**src/rtl/rx_det_seq_if.sv**
```systemverilog
// rx_det_seq_if: per-lane receiver-detect handshake between the sequencer and the PHY.
//   rx_det_seq_req  sequencer -> PHY  one-hot-or-zero detect request
//   rx_det_seq_ack  PHY -> sequencer  per-lane detect-complete ack
//   rx_det          PHY -> sequencer  per-lane detect level, valid in the ack cycle
interface rx_det_seq_if #(
    parameter int NUM_LANES = 4
);
    logic [NUM_LANES-1:0] rx_det_seq_req;
    logic [NUM_LANES-1:0] rx_det_seq_ack;
    logic [NUM_LANES-1:0] rx_det;
    modport master (output rx_det_seq_req, input rx_det_seq_ack, input rx_det);
    modport slave  (input rx_det_seq_req, output rx_det_seq_ack, output rx_det);
endinterface

```
**src/rtl/rx_det_seq.sv**
```systemverilog
// rx_det_seq: runs receiver detection lane by lane through one shared detect circuit.
//   clk, rst     clock, synchronous active-high reset
//   start        single-cycle pass request, accepted only in IDLE
//   lane_mask    lanes to detect, captured when start is accepted
//   busy, done   pass in progress / one-cycle end-of-pass pulse
//   det_result   lane acked with rx_det high
//   timeout_err  lane timed out waiting for ack
//   phy          req/ack/rx_det handshake to the PHY (master side)
module rx_det_seq #(
    parameter int NUM_LANES   = 4,
    parameter int ACK_TIMEOUT = 64,
    parameter int GAP_CYC     = 4
) (
    input  logic                 clk,
    input  logic                 rst,
    input  logic                 start,
    input  logic [NUM_LANES-1:0] lane_mask,
    output logic                 busy,
    output logic                 done,
    output logic [NUM_LANES-1:0] det_result,
    output logic [NUM_LANES-1:0] timeout_err,
    rx_det_seq_if.master         phy
);
    localparam int CW = NUM_LANES > 1 ? $clog2(NUM_LANES) : 1;
    localparam int TW = $clog2(ACK_TIMEOUT + 1);
    localparam int GW = GAP_CYC > 1 ? $clog2(GAP_CYC + 1) : 1;

    typedef enum logic [2:0] {IDLE, SCAN, REQ, GAP, DONE} state_t;

    state_t               state, state_nxt;
    logic [NUM_LANES-1:0] pend;
    logic [CW-1:0]        cur, low;
    logic [TW-1:0]        timer;
    logic [GW-1:0]        gap_cnt;
    logic                 ack_cur, tmo;

    // Only the lane currently being requested may complete the handshake.
    assign ack_cur = phy.rx_det_seq_ack[cur];
    assign tmo     = timer == TW'(ACK_TIMEOUT);

    // Lowest pending lane wins, so lanes are served in ascending order.
    always_comb begin
        low = '0;
        for (int i = NUM_LANES - 1; i >= 0; i--)
            if (pend[i]) low = CW'(i);
    end

    always_ff @(posedge clk)
        state <= rst ? IDLE : state_nxt;

    always_comb begin
        state_nxt = state;
        case (state)
            IDLE:    state_nxt = start ? SCAN : IDLE;
            SCAN:    state_nxt = pend == '0 ? DONE : REQ;
            REQ:     state_nxt = (ack_cur || tmo) ? GAP : REQ;
            GAP:     state_nxt = gap_cnt >= GW'(GAP_CYC) ? SCAN : GAP;
            DONE:    state_nxt = IDLE;
            default: state_nxt = IDLE;
        endcase
    end

    always_comb begin
        busy               = state != IDLE;
        done               = state == DONE;
        phy.rx_det_seq_req = state == REQ ? NUM_LANES'(1) << cur : '0;
    end

    always_ff @(posedge clk) begin
        if (rst) begin
            pend        <= '0;
            cur         <= '0;
            timer       <= '0;
            gap_cnt     <= '0;
            det_result  <= '0;
            timeout_err <= '0;
        end else begin
            case (state)
                IDLE: if (start) begin
                    pend        <= lane_mask;
                    det_result  <= '0;
                    timeout_err <= '0;
                end
                SCAN: begin
                    cur   <= low;
                    timer <= TW'(1);
                end
                REQ: begin
                    // Ack takes priority over a simultaneous timeout.
                    if (ack_cur) det_result[cur] <= phy.rx_det[cur];
                    else if (tmo) timeout_err[cur] <= 1'b1;
                    else timer <= timer + 1'b1;
                    if (ack_cur || tmo) begin
                        pend[cur] <= 1'b0;
                        gap_cnt   <= GW'(1);
                    end
                end
                GAP: if (gap_cnt < GW'(GAP_CYC)) gap_cnt <= gap_cnt + 1'b1;
                default: ;
            endcase
        end
    end
endmodule
```
**src/flat_wrapper.sv**
```systemverilog
// flat-port wrapper written by rule: the top's interface ports become plain ports
module rx_det_seq_flat 
#(
    parameter int NUM_LANES   = 4,
    parameter int ACK_TIMEOUT = 64,
    parameter int GAP_CYC     = 4
)
  (clk, rst, start, lane_mask, busy, done, det_result, timeout_err, phy_rx_det_seq_req, phy_rx_det_seq_ack, phy_rx_det);
  rx_det_seq_if #(.NUM_LANES(NUM_LANES)) phy_i ();
  input  logic clk;
  input  logic rst;
  input  logic start;
  input  logic [NUM_LANES-1:0] lane_mask;
  output logic busy;
  output logic done;
  output logic [NUM_LANES-1:0] det_result;
  output logic [NUM_LANES-1:0] timeout_err;
  output wire logic [$bits(phy_i.rx_det_seq_req)-1:0] phy_rx_det_seq_req;
  input wire logic [$bits(phy_i.rx_det_seq_ack)-1:0] phy_rx_det_seq_ack;
  input wire logic [$bits(phy_i.rx_det)-1:0] phy_rx_det;
  assign phy_rx_det_seq_req = phy_i.rx_det_seq_req;
  assign phy_i.rx_det_seq_ack = phy_rx_det_seq_ack;
  assign phy_i.rx_det = phy_rx_det;
  rx_det_seq #(.NUM_LANES(NUM_LANES), .ACK_TIMEOUT(ACK_TIMEOUT), .GAP_CYC(GAP_CYC)) u_core (.clk(clk), .rst(rst), .start(start), .lane_mask(lane_mask), .busy(busy), .done(done), .det_result(det_result), .timeout_err(timeout_err), .phy(phy_i));
endmodule
```
**config.mk**
```make
export PLATFORM = asap7
export DESIGN_NAME = rx_det_seq_flat
export DESIGN_NICKNAME = d
export VERILOG_FILES = /design/src/rtl/rx_det_seq_if.sv /design/src/rtl/rx_det_seq.sv /design/src/flat_wrapper.sv
export SDC_FILE = /design/constraint.sdc
export NUM_CORES = 1
export LEC_CHECK = 0
export ABC_AREA = 0
export BUFFER_PORTS_ARGS = -buffer_cell BUFx2_ASAP7_75t_R
export CAP_MARGIN = 10
export CORE_ASPECT_RATIO = 1.25
export CORE_MARGIN = 1
export CORE_UTILIZATION = 29
export CORNER = TC
export CTS_BUF_LIST = BUFx4_ASAP7_75t_R BUFx8_ASAP7_75t_R
export DETAILED_ROUTE_END_ITERATION = 10
export SLEW_MARGIN = 20
export SYNTH_ARGS = -nofsm -noshare
export SYNTH_HDL_FRONTEND = slang
export SYNTH_SLANG_ARGS = --single-unit
```
**constraint.sdc**
```tcl
# times in ps, capacitances in fF
create_clock -name clk -period 585 [get_ports clk]
set_input_delay 58.5 -clock clk [delete_from_list [all_inputs] [get_ports clk]]
set_output_delay 58.5 -clock clk [all_outputs]
set_load 2 [all_outputs]
```
Word level (Yosys, flattened, before mapping):

Index checks and enable logic that the tools add are counted.

* $add $sub $neg: 2
* $lt $le $gt $ge: 4
* eq/ne operators: 12
* shifts and indexed selects: 1
* multiplexer cells: 32
* bitwise gates (word level): 3
* reduce and logical (&&, ||, !) cells: 13

Operators with widths (count)
* 2-to-1 mux 4 bit: 7
* case mux 4 bit (2 select lines): 3
* 2-to-1 mux 7 bit: 2
* case mux 7 bit (2 select lines): 1
* case mux 3 bit (4 select lines): 1
* AND reduction 3 bit: 4
* 2-to-1 mux 2 bit: 5
* 2-to-1 mux 3 bit: 3
* inequality test 2 x 1 -> 1 bit (second input constant): 4
* adder 7 x 1 -> 7 bit (second input constant): 1
* == test 7 bit (second input constant): 1
* == test 3 x 2 -> 1 bit (second input constant): 2
* inequality test 2 bit (second input constant): 3
* case mux 3 bit (2 select lines): 1
* nonzero test 2 bit: 3
* 2-to-1 mux 1 bit: 5
* bitwise AND 4 bit: 1
* binary-select mux 1 bit (select 2 bit): 2
* bitwise mux 4 bit: 1
* logical NOT 4 bit: 1
* NOT 4 bit: 1
* bitwise OR 4 bit: 1
* AND reduction 4 bit: 1
* << shifter 1 x 2 -> 4 bit (first input constant): 1
* other kinds (12): 12

* register bits: 27
* input port bits: 15
* output and inout port bits: 14
* logic and storage cells: 74

Longest topological paths before layout:

Gate-level depths: netlist of the first run.

* word-level depth: 8
* gate-level depth with buffers: 7
* depth with buffers taken out: 5

Worst setup path after synthesis of the first run:

Ideal clock, no wire load.

* path kind: register -> register
* from: register u_core.cur[1]
* to: register u_core.timer[2]
* setup time: 21.6 ps
* arrival time: 235.7 ps
* required time: 563.4 ps
* setup slack: 327.7 ps
* stages on the path, launching flop included: 8
* buffers on the path: 2
* cell sequence: DFFHQNx1 BUFx6f AND2x4 AOI211x1 OA211x2 BUFx6f OR4x1 OAI21x1

* longest elaborated chain between the ends: 4

Ends and longest elaborated chain
* start, declared: line rx_det_seq.sv:32 `logic [CW-1:0] cur, low;`
* start signal, assigned: line rx_det_seq.sv:85 `cur <= low;`
* binary-select mux 1 bit (select 2 bit): line rx_det_seq.sv:38 `assign ack_cur = phy.rx_det_seq_ack[cur];`
* 2-to-1 mux 1 bit (not written as such): line rx_det_seq.sv:38
* inequality test 2 bit (no line)
* AND reduction 3 bit (no line)
* end signal, assigned: line rx_det_seq.sv:92 `else timer <= timer + 1'b1;`
* end, declared: line rx_det_seq.sv:33 `logic [TW-1:0] timer;`

Every way passes these cells. The select of a mux whose other input is x is not followed.
A chain may end at the register's enable or synchronous reset.

Final worst setup path of the first run:

* from: register u_core.cur[1]
* to: output port phy_rx_det_seq_req[2]

* longest elaborated chain between the ends: 2

Ends and longest elaborated chain
* << shifter 1 x 2 -> 4 bit: line rx_det_seq.sv:66 `phy.rx_det_seq_req = state == REQ ? NUM_LANES'(1) << cur : '0;`
* 2-to-1 mux 4 bit: line rx_det_seq.sv:66
* end, declared: line flat_wrapper.sv:18 `output wire logic [$bits(phy_i.rx_det_seq_req)-1:0] phy_rx_det_seq_req;`

Every way passes these cells.

==> results.cfg, run 1 <==
[yosys]
yosys.area_share.simple = 0.277
synth_area_leader_cell = DFFHQNx1
ys.flop_type = DFFHQNx1
synth_comb_area_leader = compound AO/OA/AOI/OAI gates
yosysMostFrequentCell = INVx1
syn_area_um2 = 24.0
avgSynthCellArea_um2 = 0.121
synth_fa_ha_area_frac = 0
synth_xor_area_frac = 0
synth_area_leaders = DFFHQNx1, INVx1, NAND2x1
synth_common_cells = INVx1, DFFHQNx1, NAND2x1
syn_inst = 198
ys_async_sr_fraction = 0
synth_warnings = 1
synth_compound_area_frac = 0.290
ys_ff_latch = 27
synth_nets = 213
synth_top_area_frac = 0.328
yosys.cell_types.count = 31
yosysSeqAreaShare = 0.328

[final_layout]
design_area_um2 = 27.4
fill_cells = 406
finalNonFillerCells = 291
drive_above_1_share = 0.309
syn_to_final_growth_pct = 14.1
finalNetCount = 233
diodes = 0

[clocking]
tritoncts = done
cts_buffers = 3
clock_latency_ps = 55
clock-sinks = 27
cts.clk_slew.worst_paths_ps = 28
root_buffer = BUFx4
ctsHoldBuffers = 0
cts_resized = 0
cts.path.max_buffers = 2
htree_levels = 1
postCtsSetupBuffers = 0

[route]
drtAntennaViolNets = 0
vias = 1774
drt_iter0_markers = 70
wire_per_inst_um = 1.66
drt_pass1_iterations = 4
routed_wl_um = 483
drc = 0
via_per_inst = 6.10

[run]
maxCapViolCount = 0

[sta]
worstMarginPinSlew_ps = 126
tns_ps = 0
timing_hold_violations_final = 0
fmax_mhz = 2980
grt_setup_unrepaired = no
worst_clock_skew_ps = 3.26
period_minus_slack_ps = 336
setup_viol = 0
fin_crit_sh = 0.574
slew_headroom = 0.606
drv_slew = 0

[global_routing]
overflow = 0
grt_pass1_vias = 1648
busiest_layer = M2
gr-usage-m2 = 0.108
grt_usage = 0.0485
grt_first_pass_wirelength_um = 767
use_m4 = 0.0131
grt_max_degree = 18
gr-usage-m3 = 0.0981

[setup_path]
crit_path_start_kind = flop
cp_cell_sequence = INVx1 -> NAND2x1 -> NOR2x1 -> BUFx2
crit_path_end_kind = primary output
reg2reg_setup_slack_ps = 280
arrival_ps = 277
reg2reg_depth = 5
timing.rr.end = u_core.timer[2]
cp_max_fo = 12
crit_type = reg2out
slowest_delay_ps = 98
cp_slowest_cell = DFFHQNx1
worstPathRequired_ps = 527
r2r-start = u_core.cur[1]

[placement]
place_hpwl_um = 371
routabilityCongestion = 0.538
placed_cells = 287
dpl_cell_area_um2 = 27.0
port-buffer-count = 28

[die]
dieWidth_um = 10.1
chipHeight_um = 12.2
start_util = 0.297
fp.coreArea_um2 = 80.9
dieArea_um2 = 123
fp-row-count = 37
num_io_pins = 29

[worst_hold_path]
whs_path_depth = 3
whs_endpoint = u_core.pend[0]
hp-class = in2reg
min_from = lane_mask[0]

[power]
ir_drop_mv = 1.00
p_per_area_nw_per_um2 = 4430
leakagePower_nw = 23.8

[run_status]
status = finished clean
cells in the final DEF (no fill, tap or decap), drive strengths merged, types with 9 or more instances in the layout:
cell,count
DFFHQN,27
AO21,13
AND3,12
AND4,9
INV,30
NOR2,13
NAND2,13
BUF,32
OA211,9
cell type report:
class	count	area (µm²)	share of cell area
inverter	30	1.33	0.0484
sequential	27	7.87	0.287
multi-input combinational	128	13.6	0.496
clock buffer	4	0.408	0.0149
timing repair buffer	28	2.04	0.0745
tap	74	2.16	0.0787
sequential cells by signal, indices dropped and copies added (netlist names):
name	cells
u_core.timer	7
u_core.gap_cnt	3
u_core.cur	2
u_core.pend	4
u_core.state	3
u_core.det_result	4
u_core.timeout_err	4
cell families after synthesis:
| group | count (synthesis) |
|---|---|
| and+or+nand+nor | 70 |
| AOI/OAI and AO/OA | 58 |
| buffers and inverters | 43 |
| DFF | 27 |
worst max-delay path, delay by kind of cell (launching register included):
kind	cells	cell delay [ps]
DFF	1	98
buffers and inverters	2	65
and+or+nand+nor	2	58
routing by layer:
metal | up-vias | wire, µm
M7 | - | 0
M3 | 79 | 238
M4 | 17 | 37
M6 | 0 | 0
M2 | 942 | 190
M1 | 736 | -
M5 | 0 | 17
stage by stage:
stage          total power [mW]  hold slack, ps  utilization  setup WS, ps
2_1_floorplan            0.0919            50.5            -           328
3_3_place_gp             0.0948            52.6        0.334           287
3_5_place_dp             0.0949            52.9        0.334           284
4_1_cts                   0.122            31.4        0.339           248
5_1_grt                   0.125            31.3        0.339           235
6_report                  0.121            31.7        0.339           249
worst max-delay path by stage:
stage	startpoint	end	slack, ps
after floorplan	u_core.cur[1]	u_core.timer[2]	328
after global placement	u_core.cur[1]	u_core.timer[2]	287
after detailed placement	u_core.cur[1]	u_core.timer[2]	284
after CTS	u_core.cur[1]	phy_rx_det_seq_req[2]	248
after global routing	u_core.cur[1]	phy_rx_det_seq_req[2]	235
final	u_core.cur[1]	phy_rx_det_seq_req[2]	249
report_power, final:
group          switching (mW)  leakage (nW)  internal (mW)
Combinational          0.0170          17.4         0.0128
Clock                  0.0166         0.477         0.0124
Sequential            0.00470          5.94         0.0580
Power figures use the tool's default switching activity.
==> inputs of run 2 (changes only) <==
--- a/config.mk
+++ b/config.mk
@@ -5,7 +5,7 @@
 export SDC_FILE = /design/constraint.sdc
 export NUM_CORES = 1
 export LEC_CHECK = 0
-export ABC_AREA = 0
+export ABC_AREA = 1
 export BUFFER_PORTS_ARGS = -buffer_cell BUFx2_ASAP7_75t_R
 export CAP_MARGIN = 10
 export CORE_ASPECT_RATIO = 1.25
==> constraint.sdc (replaced) <==
# times in ps, capacitances in fF
create_clock -name clk -period 280 [get_ports clk]
set_input_delay 28 -clock clk [delete_from_list [all_inputs] [get_ports clk]]
set_output_delay 28 -clock clk [all_outputs]
set_load 2 [all_outputs]
==> run 2 against run 1 <==
Effect of this change: critical path type unchanged; combinational power rose to 3.6 times the previous value; worst setup slack got worse by 240 ps; synthesized cell count is 17% higher; sequential share of layout area fell by 4.9 points; clock-buffer cell count is the same; sequential power is 110% higher; sequential cell count did not move; routed wire length is 5.0% higher; clock skew rose by 0.12 ps.
==> results.cfg, run 2 <==
[sta]
timing_hold_violations_final = 0
setup_viol = 0
slew_headroom = 0.744
worstMarginPinSlew_ps = 81.8
period_minus_slack_ps = 268
fmax_mhz = 3740
hold_ws_ps = 10.6
worst_clock_skew_ps = 3.38
setup_slack_ps = 12.4
drv_slew = 0
fin_crit_sh = 0.956

[run]
maxCapViolCount = 0

[final_layout]
diodes = 0
drive_above_1_share = 0.317
syn_to_final_growth_pct = 23.1
largest_reg_flops = 7
final_cell_mix = INVx1, NAND2x1, BUFx2
final_common_cell = INVx1
finalNetCount = 294
regMostFlops = u_core.timer

[route]
vias = 1935
m2_length_um = 199
via_per_inst = 5.44
drtAntennaViolNets = 0
wl_m4_um = 36
drt_pass1_iterations = 2
dr_wl_m3_um = 256
drc = 0
wire_per_inst_um = 1.42
routed_wl_um = 507
drt_iter0_markers = 16

[global_routing]
grt_max_degree = 19
grt_first_pass_wirelength_um = 863
overflow = 0
grt_usage = 0.0484
grt_pass1_vias = 1966

[yosys]
synth_common_cells = INVx1, NAND2x1, AOI21x1, DFFHQNx1, NOR2x1
yosysMostFrequentCell = INVx1
yosysSeqAreaShare = 0.293
yosys.cell_types.count = 25
syn_area_um2 = 26.8
synth_area_leaders = DFFHQNx1, AOI21x1, NAND2x1
avgSynthCellArea_um2 = 0.116
ys_async_sr_fraction = 0
synth_nets = 247
synth_area_leader_cell = DFFHQNx1
synth_top_area_frac = 0.293
syn_inst = 232
ys_ff_latch = 27
ys.flop_type = DFFHQNx1
synth_warnings = 1

[run_status]
status = finished clean

[placement]
post-place-ws_ps = 15.9
routabilityCongestion = 0.539
place_hpwl_um = 410
port-buffer-count = 28

[die]
num_io_pins = 29
dieWidth_um = 10.6
start_util = 0.299
chipHeight_um = 12.8
fp.coreArea_um2 = 89.8
fp-row-count = 39
dieArea_um2 = 135

[setup_path]
arrival_ps = 240
crit_path_end_kind = primary output
crit_type = reg2out
crit_path_start_kind = flop
cp_max_fo = 3
worstPathRequired_ps = 252

[clocking]
clock-sinks = 27
cts.clk_slew.worst_paths_ps = 29
root_buffer = BUFx4
cts.path.max_buffers = 2
cts_buffers = 3
htree_levels = 1
clock_latency_ps = 56
tritoncts = done

[worst_hold_path]
hp-class = in2reg

[power]
p_per_area_nw_per_um2 = 9080
ir_drop_mv = 2.43
leakagePower_nw = 29.5
==> run 2: changes by cell type in the layout (fill, tap and decap cells not counted), sizes merged, moves of 8 or more <==
cell / delta
NOR2: +8
AND4: -8
AND2: +11
OAI21: +8
INV: +11
BUF: +20
NAND2: +22
AO32: -8
AO21: -12
NAND3: +11
AOI21: +24
==> run 2: critical path: stages (launching register included) <==
cell and delay, ps:
DFFHQNx2 69, BUFx3 27, NAND2x1 20, INVx1 18, AND2x2 27, BUFx2 23
==> run 2: per-stage QoR <==
stage	cell area [µm²]	total power [mW]	utilization	cells	TNS (ps)
floorplan	26.8	0.219	-	232	0
global placement	31.7	0.239	0.352	344	0
detailed placement	31.7	0.239	0.352	344	0
CTS	32.6	0.298	0.362	354	0
global route	33.1	0.311	0.368	356	-1.30
finish	33.1	0.300	0.368	356	0
==> run 2: worst paths after layout <==
kind,end,slack (ps),from,cells after the start
hold reg to reg,u_core.timeout_err[3],53,u_core.timeout_err[3],1
setup / recovery,phy_rx_det_seq_req[0],12,u_core.cur[0],5
setup reg to reg,u_core.timer[3],15,u_core.state[0],9
hold / removal,u_core.timer[6],11,rst,4
==> run 2: cell type report <==
cell class,instances,area [µm²]
fill,471,56.8
tap,78,2.27
timing repair buffer,48,3.73
sequential,27,7.89
multi-input combinational,158,16.9
clock buffer,4,0.408
inverter,41,1.84
==> run 2: power by group <==
part | internal (mW) | switching (mW) | total (mW)
Sequential | 0.125 | 0.00588 | 0.131
Combinational | 0.0411 | 0.0673 | 0.108
Clock | 0.0259 | 0.0350 | 0.0609
Total | 0.192 | 0.108 | 0.300
==> run 2: metal layers <==
metal | vias to the layer above | part of all wire | GRT usage
M4 | 12 | 0.071 | 0.0148
M6 | 0 | 0 | 0
M1 | 829 | - | -
M5 | 0 | 0.030 | 0.0119
M2 | 1027 | 0.39 | 0.105
M7 | - | 0 | 0
M3 | 67 | 0.50 | 0.103
==> run 2: kinds of logic (layout without fill, tap and decap cells) <==
family,after synthesis,after routing,share of synthesized area
AND/OR/NAND/NOR,104,104,0.379
AO/OA/AOI/OAI,53,53,0.233
buffers and inverters,47,93,0.0885
flip-flops,27,27,0.293
XOR/XNOR,1,1,0.00598
==> run 2: timing repair <==
item / CTS / global route
setup endpoints to repair: 4 / 3
gates cloned: 0 / 0
hold buffers: 4 / 0
gates resized for setup: 1 / 3
setup buffers: 2 / 2
hold endpoints to repair: 4 / 0
==> inputs of run 3 (changes only) <==
--- a/config.mk
+++ b/config.mk
@@ -5,7 +5,6 @@
 export SDC_FILE = /design/constraint.sdc
 export NUM_CORES = 1
 export LEC_CHECK = 0
-export ABC_AREA = 1
 export BUFFER_PORTS_ARGS = -buffer_cell BUFx2_ASAP7_75t_R
 export CAP_MARGIN = 10
 export CORE_ASPECT_RATIO = 1.25
==> run 3 against run 2 <==
Effect of this change: via count down 4.4%; maximum frequency down 1.9%; non-clock buffer count down 4; largest cell class unchanged; largest power group unchanged.
==> results.cfg, run 3 (synthesis gave the netlist of run 1 again) <==
[die]
start_util = 0.297
num_io_pins = 29
fp.coreArea_um2 = 80.9
dieArea_um2 = 123
dieWidth_um = 10.1
chipHeight_um = 12.2
fp-row-count = 37

[final_layout]
final_common_cell = BUFx2
design_area_um2 = 28.8
diodes = 0
final_cell_mix = BUFx2, INVx1, DFFHQNx1
drive_above_1_share = 0.361
finalNonFillerCells = 307
largest_reg_flops = 7
finalNetCount = 249
syn_to_final_growth_pct = 19.9
fin_util = 0.356
regMostFlops = u_core.timer
fill_cells = 405

[global_routing]
grt_max_degree = 17
grt_first_pass_wirelength_um = 757
overflow = 0
grt_pass1_vias = 1692
grt_usage = 0.0476

[setup_path]
crit_path_end_kind = primary output
crit_type = reg2out
r2r-start = u_core.timer[0]
reg2reg_setup_slack_ps = 18
crit_path_start = u_core.cur[1]
crit_path_start_kind = flop
cp_max_fo = 5
reg2reg_depth = 5
worstPathRequired_ps = 252
arrival_ps = 245
timing.rr.end = u_core.timer[2]

[sta]
drv_slew = 0
fin_crit_sh = 0.974
timing_hold_violations_final = 0
setup_viol = 0
worst_clock_skew_ps = 3.67
grt_setup_unrepaired = yes
worstMarginPinSlew_ps = 84.0
fmax_mhz = 3670
period_minus_slack_ps = 273
slew_headroom = 0.738

[worst_hold_path]
whs_path_depth = 3
hp-class = in2reg
min_from = lane_mask[1]
whs_endpoint = u_core.pend[1]

[clocking]
tritoncts = done
cts.path.max_buffers = 2
cts_buffers = 3
clock_latency_ps = 55
root_buffer = BUFx4
clock-sinks = 27
cts.clk_slew.worst_paths_ps = 30
htree_levels = 1

[route]
vias = 1849
drtAntennaViolNets = 0
drt_pass1_iterations = 2
drt_iter0_markers = 28
wire_per_inst_um = 1.57
via_per_inst = 6.02
drc = 0
routed_wl_um = 483

[placement]
place_hpwl_um = 378
port-buffer-count = 28
dpl_cell_area_um2 = 27.9
placed_cells = 297
routabilityCongestion = 0.535

[run_status]
status = finished clean

[power]
p_per_area_nw_per_um2 = 8900
ir_drop_mv = 1.89
leakagePower_nw = 26.4

[run]
maxCapViolCount = 0
## run 3: changes by cell type in the layout (fill, tap and decap cells not counted), moves of 9 or more
cell,before,now
AOI21x1,27,3
NAND2x1,34,13
AND2x2,19,7
INVx1,39,29
NAND3x1,11,1
AO21x1,1,10
## run 3: cell type report
cell class              count  area, µm²  share of cell area
well taps                  74       2.16              0.0749
inverters                  30       1.33              0.0461
clock inverters             1     0.0583             0.00203
flip-flops and latches     27       7.89               0.274
repair buffers             44       3.46               0.120
multi-input cells         128       13.6               0.472
clock buffers               3      0.306              0.0106
## run 3: per-stage QoR
step	hold slack [ps]	setup TNS [ps]	total power [mW]	setup WS, ps
4_1_cts	0.187	0	0.256	0.387
5_1_grt	4.19	-0.423	0.264	-0.423
6_report	2.44	0	0.256	7.31
2_1_floorplan	41.1	0	0.192	22.7
3_3_place_gp	52.2	0	0.203	15.0
3_5_place_dp	52.7	0	0.203	12.7
## run 3: worst max-delay path by stage
stage	endpoint	slack, ps	cells past startpoint
2_1_floorplan	u_core.timer[2]	23	7
3_3_place_gp	u_core.timer[2]	15	6
3_5_place_dp	u_core.timer[2]	13	6
4_1_cts	phy_rx_det_seq_req[3]	0.4	5
5_1_grt	phy_rx_det_seq_req[2]	-0.4	6
6_report	phy_rx_det_seq_req[2]	7	6
## run 3: worst max-delay path, cell delays in order (launching register included)
cell and delay (ps):
DFFHQNx1 60, BUFx3 26, INVx1 13, BUFx3 23, NAND2x1 27, NOR2x1 16
BUFx2 24
## run 3: what timing repair did
action,CTS,global route
gates resized for setup,1,2
endpoints found under the hold margin,3,1
endpoints found under the setup margin,3,3
pin swaps,0,1
hold buffers,2,1
setup buffers,2,1
## run 3: layer usage
| layer | part of all wire | routed length [µm] | up-vias | GRT usage |
|---|---|---|---|---|
| M6 | 0 | 0 | 0 | 0 |
| M2 | 0.40 | 192 | 1002 | 0.101 |
| M5 | 0.027 | 13 | 0 | 0.0145 |
| M3 | 0.52 | 251 | 67 | 0.103 |
| M1 | - | - | 768 | - |
| M7 | 0 | 0 | - | 0 |
| M4 | 0.056 | 27 | 12 | 0.0114 |
## run 3: where the power goes
group | switching [mW] | leakage (nW) | total [mW] | internal, mW
logic | 0.0407 | 20.0 | 0.0731 | 0.0324
clock network | 0.0355 | 0.409 | 0.0561 | 0.0206
registers | 0.00589 | 6.00 | 0.127 | 0.121
